--- config.mk ---
export PLATFORM = ihp-sg13g2
export DESIGN_NAME = button_conditioner
export DESIGN_NICKNAME = d
export VERILOG_FILES = /design/src/rtl/button_conditioner.sv
export SDC_FILE = /design/constraint.sdc
export NUM_CORES = 1
export LEC_CHECK = 0
export ABC_AREA = 1
export ABC_CLOCK_PERIOD_IN_PS = 800
export BUFFER_PORTS_ARGS = -buffer_cell sg13g2_buf_2
export CAP_MARGIN = 25
export CORE_AREA = 20 20 83 86
export CTS_CLUSTER_DIAMETER = 120
export DETAILED_ROUTE_END_ITERATION = 12
export DIE_AREA = 0 0 103 106
export GPL_ROUTABILITY_DRIVEN = 0
export HOLD_SLACK_MARGIN = 0.15
export MAX_ROUTING_LAYER = Metal4
export PLACE_DENSITY_LB_ADDON = 0.2
export SLEW_MARGIN = 20
export SYNTH_ARGS = -nofsm -noshare
export SYNTH_HDL_FRONTEND = slang
export SYNTH_SLANG_ARGS = --single-unit
--- constraint.sdc ---
create_clock -name clock_i -period 0.8 [get_ports clock_i]
set_input_delay 0.12 -clock clock_i [delete_from_list [all_inputs] [get_ports clock_i]]
set_output_delay 0.12 -clock clock_i [all_outputs]
set_load 0.05 [all_outputs]
--- src/rtl/button_conditioner.sv ---
// Push-button conditioner: two-flop synchronizer, debounce filter, registered
// level output and one-cycle press pulse. With BUTTON_CONDITIONER_AUTO_REPEAT_EN
// defined, an IDLE/HOLD/REPEAT FSM adds auto-repeat pulses while the button
// stays pressed.
//
// Ports
//   clock_i    rising-edge clock
//   reset_n_i  asynchronous active-low reset
//   button_i   raw, bouncing, asynchronous button (active-high)
//   level_o    debounced button level (registered)
//   pulse_o    one-cycle press / auto-repeat pulse (registered)
module button_conditioner #(
  parameter int unsigned DEBOUNCE_CYCLES = 16,
  parameter int unsigned REPEAT_DELAY    = 256,
  parameter int unsigned REPEAT_PERIOD   = 64
) (
  input  logic clock_i,
  input  logic reset_n_i,
  input  logic button_i,
  output logic level_o,
  output logic pulse_o
);

  localparam int unsigned DBC_W = $clog2(DEBOUNCE_CYCLES + 1);

  logic             sync1_q;
  logic             btn_s;
  logic [DBC_W-1:0] dbc_cnt_q, dbc_cnt_d;
  logic             level_q, level_d;
  logic             pulse_q;
  logic             rise_c;

  // Two-flop synchronizer for the asynchronous button input.
  always_ff @(posedge clock_i or negedge reset_n_i) begin
    if (!reset_n_i) begin
      sync1_q <= 1'b0;
      btn_s   <= 1'b0;
    end else begin
      sync1_q <= button_i;
      btn_s   <= sync1_q;
    end
  end

  // Debounce: count cycles the synchronized input disagrees with the level,
  // flip the level once the disagreement has lasted DEBOUNCE_CYCLES cycles.
  always_comb begin
    dbc_cnt_d = '0;
    level_d   = level_q;
    if (btn_s != level_q) begin
      if (dbc_cnt_q == DBC_W'(DEBOUNCE_CYCLES - 1)) begin
        level_d = ~level_q;
      end else if (dbc_cnt_q != '1) begin
        dbc_cnt_d = dbc_cnt_q + DBC_W'(1);
      end else begin
        dbc_cnt_d = dbc_cnt_q;
      end
    end
  end

  always_ff @(posedge clock_i or negedge reset_n_i) begin
    if (!reset_n_i) begin
      dbc_cnt_q <= '0;
      level_q   <= 1'b0;
    end else begin
      dbc_cnt_q <= dbc_cnt_d;
      level_q   <= level_d;
    end
  end

  assign rise_c = level_d & ~level_q;

`ifdef BUTTON_CONDITIONER_AUTO_REPEAT_EN
  localparam int unsigned RPT_MAX = (REPEAT_DELAY > REPEAT_PERIOD) ? REPEAT_DELAY : REPEAT_PERIOD;
  localparam int unsigned RPT_W   = $clog2(RPT_MAX + 1);

  typedef enum logic [1:0] {
    IDLE   = 2'd0,
    HOLD   = 2'd1,
    REPEAT = 2'd2
  } state_t;

  state_t           state_q;
  logic [RPT_W-1:0] rpt_cnt_q;
  logic             fall_c;

  assign fall_c = ~level_d & level_q;

  // Auto-repeat FSM; a falling level always wins and suppresses the pulse.
  always_ff @(posedge clock_i or negedge reset_n_i) begin
    if (!reset_n_i) begin
      state_q   <= IDLE;
      rpt_cnt_q <= '0;
      pulse_q   <= 1'b0;
    end else begin
      pulse_q <= 1'b0;
      case (state_q)
        IDLE: begin
          rpt_cnt_q <= '0;
          if (rise_c) begin
            pulse_q <= 1'b1;
            state_q <= HOLD;
          end
        end
        HOLD: begin
          if (fall_c) begin
            state_q   <= IDLE;
            rpt_cnt_q <= '0;
          end else if (rpt_cnt_q == RPT_W'(REPEAT_DELAY - 1)) begin
            pulse_q   <= 1'b1;
            state_q   <= REPEAT;
            rpt_cnt_q <= '0;
          end else if (rpt_cnt_q != '1) begin
            rpt_cnt_q <= rpt_cnt_q + RPT_W'(1);
          end
        end
        REPEAT: begin
          if (fall_c) begin
            state_q   <= IDLE;
            rpt_cnt_q <= '0;
          end else if (rpt_cnt_q == RPT_W'(REPEAT_PERIOD - 1)) begin
            pulse_q   <= 1'b1;
            rpt_cnt_q <= '0;
          end else if (rpt_cnt_q != '1) begin
            rpt_cnt_q <= rpt_cnt_q + RPT_W'(1);
          end
        end
        default: begin
          state_q   <= IDLE;
          rpt_cnt_q <= '0;
        end
      endcase
    end
  end
`else
  // Repeat timing parameters have no function without the auto-repeat FSM.
  logic unused_cfg_c;
  assign unused_cfg_c = ^{32'(REPEAT_DELAY), 32'(REPEAT_PERIOD)};

  // Press pulse only.
  always_ff @(posedge clock_i or negedge reset_n_i) begin
    if (!reset_n_i) begin
      pulse_q <= 1'b0;
    end else begin
      pulse_q <= rise_c;
    end
  end
`endif

  assign level_o = level_q;
  assign pulse_o = pulse_q;

endmodule

==> results of run 1 <==
## final cells by class
class | count | area (µm²) | area share (%)
Multi-Input combinational cell | 21 | 192 | 24.7
Clock inverter | 1 | 5.44 | 0.699
Clock buffer | 3 | 27.2 | 3.50
Sequential cell | 9 | 443 | 56.9
Timing Repair Buffer | 10 | 88.9 | 11.4
Inverter | 4 | 21.8 | 2.80
## flip-flops by register name, indices dropped and copies added (netlist names)
signal	count
dbc_cnt_q	5
pulse_o	1
level_o	1
sync1_q	1
btn_s	1
## metal layers
layer	vias to the layer above	global-route usage (%)	routed length [µm]
Metal5	-	-	0
Metal4	0	0	17
Metal3	2	1.88	351
Metal2	93	3.54	459
Metal1	141	-	-
## cells by family after synthesis
group           Yosys count  synth area share [%]
buf+inv                   4                  3.32
simple gates             19                  25.8
compound gates            1                  1.39
flops                     9                  67.3
xor+xnor                  1                  2.22
## placed cells by master, fill, tap and decap left out, drive strengths merged
| master | n |
|---|---|
| nor3 | 1 |
| nor2b | 1 |
| xor2 | 1 |
| dfrbpq | 9 |
| dlygate4sd3 | 1 |
| nand3 | 4 |
| inv | 5 |
| buf | 12 |
| nor2 | 2 |
| o21ai | 1 |
| nand3b | 1 |
| and2 | 1 |
| nand2 | 8 |
| nand2b | 1 |
## per-stage QoR
| step | utilization (%) | total power, mW | TNS (ps) | cells | area (µm²) |
|---|---|---|---|---|---|
| floorplan | - | 0.646 | 0 | 34 | 657 |
| global placement | 18.6 | 0.660 | 0 | 39 | 700 |
| detailed placement | 18.6 | 0.659 | 0 | 39 | 700 |
| CTS | 19.9 | 0.831 | 0 | 44 | 749 |
| global route | 20.6 | 0.857 | -21.7 | 48 | 778 |
| finish | 20.6 | 0.829 | 0 | 48 | 778 |
## path summary, 6_finish.rpt
check,to,slack [ps],cells after the start
max,dbc_cnt_q[1],40,4
min,sync1_q,190,1
max reg2reg,dbc_cnt_q[1],40,4
min reg2reg,btn_s,200,0
max in group asynchronous,dbc_cnt_q[1],460,2
min in group clock_i,btn_s,200,0
## report_power, final
part | switching, mW | internal, mW
clock network | 0.0947 | 0.0781
logic | 0.0169 | 0.0161
registers | 0.00436 | 0.618
## repair_timing
item / 4_1_cts / 5_1_grt
setup buffers: 0 / 4
gates resized for setup: 0 / 0
setup endpoints to repair: 0 / 3
hold endpoints to repair: 1 / 0
hold buffers: 1 / 0
==> results, run 1 <==
- The CTS root buffer is sg13g2_buf_2.
- The floorplan has 16 rows.
- The number of violations of the max-capacitance limit is 0.
- The type of origin of the critical path is a flip-flop.
- The number of DRC markers in iteration 0 is 6.
- The time the worst path needs with I/O delays and setup is ~760 ps.
- Fill cells in the final layout number 280.
- The top achievable clock speed is around 1300 MHz.
- The die span in y is 106 µm.
- The total global routing overflow is 0.
- Summed over all nets, the half-perimeter wirelength after detailed placement is 626 µm.
- The H-tree depth is 1.
- The share of the clock period used by the worst path after layout is 94.6%.
- The dominant cell by count in the synthesized netlist is sg13g2_dfrbpq_1.
- The netlist uses 13 different library cells.
- The register bit count reported by yosys is 9.
- The worst hold slack is 192 ps.
- The critical path goes through xor2_1 -> buf_1 -> nand3_1 -> nand2_1.
- The clock-pin slew reported for the worst setup and hold paths after clock tree synthesis is around 50 ps.
- After synthesis, the cell types taking the most area are sg13g2_dfrbpq_1 (67%), sg13g2_nand2_1 (7.8%), sg13g2_nand3_1 (5.5%).
- The total detailed-routing wirelength is 828 µm.
- The effective utilization at floorplan is 17.4%.
- The post-synth design cell area is 655 µm².
- The maximum number of pins on one net before global-route repair is 8.
- The number of iterations in the first detailed-routing pass is 2.
- The clock reaches the later pin of the worst-skew pair after 160 ps.
- Of the post-synthesis cell area, the dominant cell type holds ~67%.
- Setup slack on the critical path of the routed design comes to 43.5 ps.
- The category of the most critical setup path is flip-flop to flip-flop.
- The average cell area after synthesis is 19.3 µm².
- The count of vias placed by the detailed router is 236.
- The count of antenna diodes in the layout is 0.
- The slew at the pin closest to its max-slew limit is roughly 190 ps.
- The count of buffer and inverter cells on the critical path is 1.
- In this run the static leakage power is 187 nW.
- Dividing the detail-routed wire length by the instance count gives 17.3 µm.
- The final number of max-transition violations is 0.
- The maximum single-stage delay on the critical path is 210 ps.
- The commonest cells after synthesis are sg13g2_dfrbpq_1 (9), sg13g2_nand2_1 (7), sg13g2_inv_1 (4), sg13g2_nand3_1 (4), sg13g2_nor2_1 (2).
- The leading area contributor after synthesis is sg13g2_dfrbpq_1.
- The floorplan step set the die width to 103 µm.
- The remaining antenna violation count after routing is 0.
- The count of endpoints failing setup in the final report is 0.
- The critical path endpoint category is a flip-flop.
- The first global-routing pass estimated 1350 µm of wire.
- The net count after synthesis is 37.
- The clock tree buffer depth is 2.
- The number of max-fanout violations in the final report is 0.
- The final net count is 52.
- The count of mapped cells out of synthesis is 34.
- The area added between synthesis and finish is 18.8%.
- The die covers roughly 11000 µm².
- The launching element of the worst setup path is level_o.
- TritonCTS built the clock tree.
- The required arrival time at the worst endpoint is about 840 ps.
- After detailed routing, the number of remaining DRC violations is 0.
- The worst-case vdd ir drop is 2.63 mV.
- The via count of the first global-routing pass is 234.
- In this run, CTS created clock tree buffers numbering 3.
- The clock skew is 3.69 ps.
- The number of I/O pins is 5.
- The power density over the cells is 1060 nW/µm².
- The run finished with clean final reports.
- The data arrival time at the worst-slack endpoint is around 800 ps.
- The worst-path maximum fanout is 6.
- The layout cell share with drive strength beyond 1 is 20.8%.
- For this run, the number of Yosys warnings is 1.
- In this run the tool buffered the top-level ports with 4 buffer cells.
- The worst slew margin relative to its limit is 92.6%.
- The worst slack at placement is approximately 40 ps.
- The via density per instance is 4.92.
- The standard cell core area is around 3800 µm².
- On the critical path, the stage with the largest delay is an instance of sg13g2_dfrbpq_2.
- The number of sinks handled by clock tree synthesis is 9.
- The fraction of the yosys area taken by sequential cells is approximately two thirds.
- The prevailing post-synth register cell is sg13g2_dfrbpq_1.
- The gate family responsible for the most delay along the worst path is flip-flops.
- For this floorplan the total number of well-tap instances is 0.
- In this run the worst hold path is classified as primary input to asynchronous set/reset pin.
- In this run the critical register-to-register path is launched from level_o.
- The final number of hold-violating endpoints was 0.
- The number of antenna violations at the first check in global routing came to 0.
- The total routing resource utilization after global routing is under 10%.
Power figures use the tool's default switching activity.
==> run 2, diff against run 1 <==
--- a/constraint.sdc
+++ b/constraint.sdc
@@ -3,2 +3,2 @@
 set_output_delay 0.12 -clock clock_i [all_outputs]
-set_load 0.05 [all_outputs]
+set_load 0.02 [all_outputs]
==> run 2 against run 1 <==
Net effect:
- final area down 0.47%
- final cell count shrank 2.1%
- global-route usage hardly changed
- critical path depth unchanged
- critical path type unchanged
- largest cell class unchanged
- largest power group unchanged
==> results, run 2 (synthesized netlist as in run 1, its figures left out) <==
- The run finished with clean final reports.
- The leakage component of the power is 188 nW.
- Across the VDD grid, the largest voltage drop is 6.42 mV.
- The die covers 10900 µm².
- The library cells used most frequently in the layout, excluding fill and tap cells, are sg13g2_dfrbpq_1 (9), sg13g2_buf_2 (8), sg13g2_nand2_1 (7), sg13g2_inv_1 (5), sg13g2_nand3_1 (4).
- The classification of the worst-slack hold path is primary input to asynchronous set/reset pin.
- The flop-to-flop setup slack is around 91 ps.
- In the final layout, the multi-input gates occupy 196 µm².
- The count of vias placed by the detailed router is 238.
- The die span in y is 106 µm.
- After layout, the worst path uses between 80% and 90% of the clock period.
- The core region is between 3000 and 4000 µm².
- In the final layout, flip-flops and latches occupy 441 µm².
- The number of antenna diodes in the final layout is 0.
- Ranked by flip-flop count, first place goes to dbc_cnt_q.
- On the final layout, the worst clock skew is ~4.2 ps.
- The category of the most critical setup path is flip-flop to flip-flop.
- Clock tree synthesis found a total of 9 sinks.
- The number of inserted filler cells in the final layout is 278.
- The count of cells in the finished layout, fillers not included, comes to 47.
- The final net count is slightly above 50.
- Entering global routing, the biggest net connects 7 pins.
- The die is between 100 and 150 µm wide.
- Relative to the synthesized area, the layout overhead comes to 18.3%.
- The detailed-routed wire length on Metal3 is a little under 400 µm.
- After layout, the minimum clock period comes to between 700 and 800 ps.
- The initialized floorplan defines 16 standard-cell rows.
- CTS placed an instance of sg13g2_buf_2 at the clock tree root.
- After detailed routing, the wire length on Metal2 is 493 µm.
- The number of antenna violations at the first check in global routing is 0.
- The count of endpoints failing setup in the final report is 0.
- The total of buffers placed on input and output ports is 4.
- The number of I/O pins is 5.
- The final number of hold-violating endpoints came to 0.
- The first global-routing pass estimated 1450 µm of wire.
- The worst setup path is launched from a flip-flop.
- For the worst setup path, the data arrival time is 740 ps.
- The highest metal layer used by the detailed router is Metal3.
- The clock tree buffer depth is 2.
- The post-route setup TNS is 0 ps.
- The flip-flop count of the largest register, all copies and words added is 5.
- For this run, the detailed router's first-pass iteration total came to 1.
- For this block, the routed nets add up to 882 µm of wire.
- The final number of max-transition violations is 0.
- Global routing finished with a remaining overflow of 0.
- For this run, design rule violations remaining after detail routing come to 0.
- At the pin with the least slew margin, the transition time is ~130 ps.
- Along the worst path, the maximum fanout reaches 3.
- The inserted tap cell count is 0.
- Setup repair after global routing left no endpoint under its margin.
- The total routing resource utilization after global routing is between 1.5 and 2%.
- The top achievable clock speed is between 1000 and 1500 MHz.
- The remaining antenna violation count after routing is 0.
- The worst pin sits at a relative slew slack of 94.8%.
- The H-tree depth is 1.
- In this run the power density over the cells is 1070 nW/µm².
- The layout cell share with drive strength beyond 1 is 23.4%.
- Including well taps, the total number of placed cells is 40.
- Detailed routing placed a total of 0 µm of wire on Metal4.
- The number of violations of the max-capacitance limit is 0.
- Clock-pin slew was measured on the worst setup and hold paths at 60 ps.
- The critical path endpoint category is a flip-flop.
- The total CTS buffers is 3.
- The via density per instance is between 5 and 6.
- The CTS tree is done.
- The routed length per instance is ~19 µm.
- The via count of the first global-routing pass came to 263.
- The number of DRC markers in iteration 0 is 0.
- At the worst endpoint, the required time is 840 ps.
- The number of max-fanout violations in the final report was 0.
- The effective utilization at floorplan is 17.4%.
- Clock latency on the worst-skew pair, taken at its later pin, is 150 ps.
- After legalization and detailed placement, the total HPWL measured 687 µm.
- The commonest non-fill, non-tap cell in the layout is sg13g2_dfrbpq_1.
## run 2: cell types whose count changed in the layout (fill, tap and decap cells not counted), sizes merged
| cell | delta |
|---|---|
| buf | -1 |
## run 2: path summary, 6_finish.rpt
| path | cells past startpoint | start | to |
|---|---|---|---|
| setup / recovery | 4 | btn_s | dbc_cnt_q[2] |
| hold / removal | 1 | reset_n_i | level_o |
| setup reg to reg | 4 | btn_s | dbc_cnt_q[2] |
| hold reg to reg | 0 | sync1_q | btn_s |
| max in group asynchronous | 2 | reset_n_i | sync1_q |
| min in group clock_i | 0 | sync1_q | btn_s |
## run 2: what timing repair did
item / CTS / global route
hold buffers: 1 / 0
pin swaps: 1 / 1
setup buffers: 2 / 0
endpoints found under the setup margin: 3 / 2
gates cloned: 0 / 0
hold endpoints to repair: 1 / 0
resized for setup: 0 / 1
## run 2: layout make-up
type                       count  area share [%]
sequential                     9            56.9
clock buffer                   3            3.51
timing repair buffer           9            10.8
clock inverter                 1           0.703
multi-input combinational     21            25.3
inverter                       4            2.81
## run 2: power breakdown
group	internal, mW	total, mW	switching, mW
Sequential	0.618	0.622	0.00463
Clock	0.0781	0.172	0.0933
Combinational	0.0153	0.0326	0.0174
## run 2: through the flow
stage | power, mW | utilization [%] | area (µm²) | hold slack, ps | worst slack, ps
after global routing | 0.854 | 20.5 | 775 | 189 | 13.1
after floorplan | 0.646 | - | 655 | 152 | 33.2
after global placement | 0.660 | 18.7 | 706 | 185 | -22.9
after CTS | 0.833 | 20.4 | 771 | 189 | 65.6
after detailed placement | 0.659 | 18.7 | 706 | 187 | -0.768
final | 0.827 | 20.5 | 775 | 190 | 90.6
## run 2: layer usage
layer | global-route usage [%] | vias to the layer above
Metal2 | 2.80 | 96
Metal1 | - | 142
Metal4 | 0 | 0
Metal5 | - | -
Metal3 | 2.44 | 0
## run 2: worst max-delay path, stage by stage, from the launching register on
cell	delay [ps]
sg13g2_dfrbpq_1	200
sg13g2_xor2_1	150
sg13g2_buf_2	120
sg13g2_nand3b_1	80
sg13g2_nand2_1	40
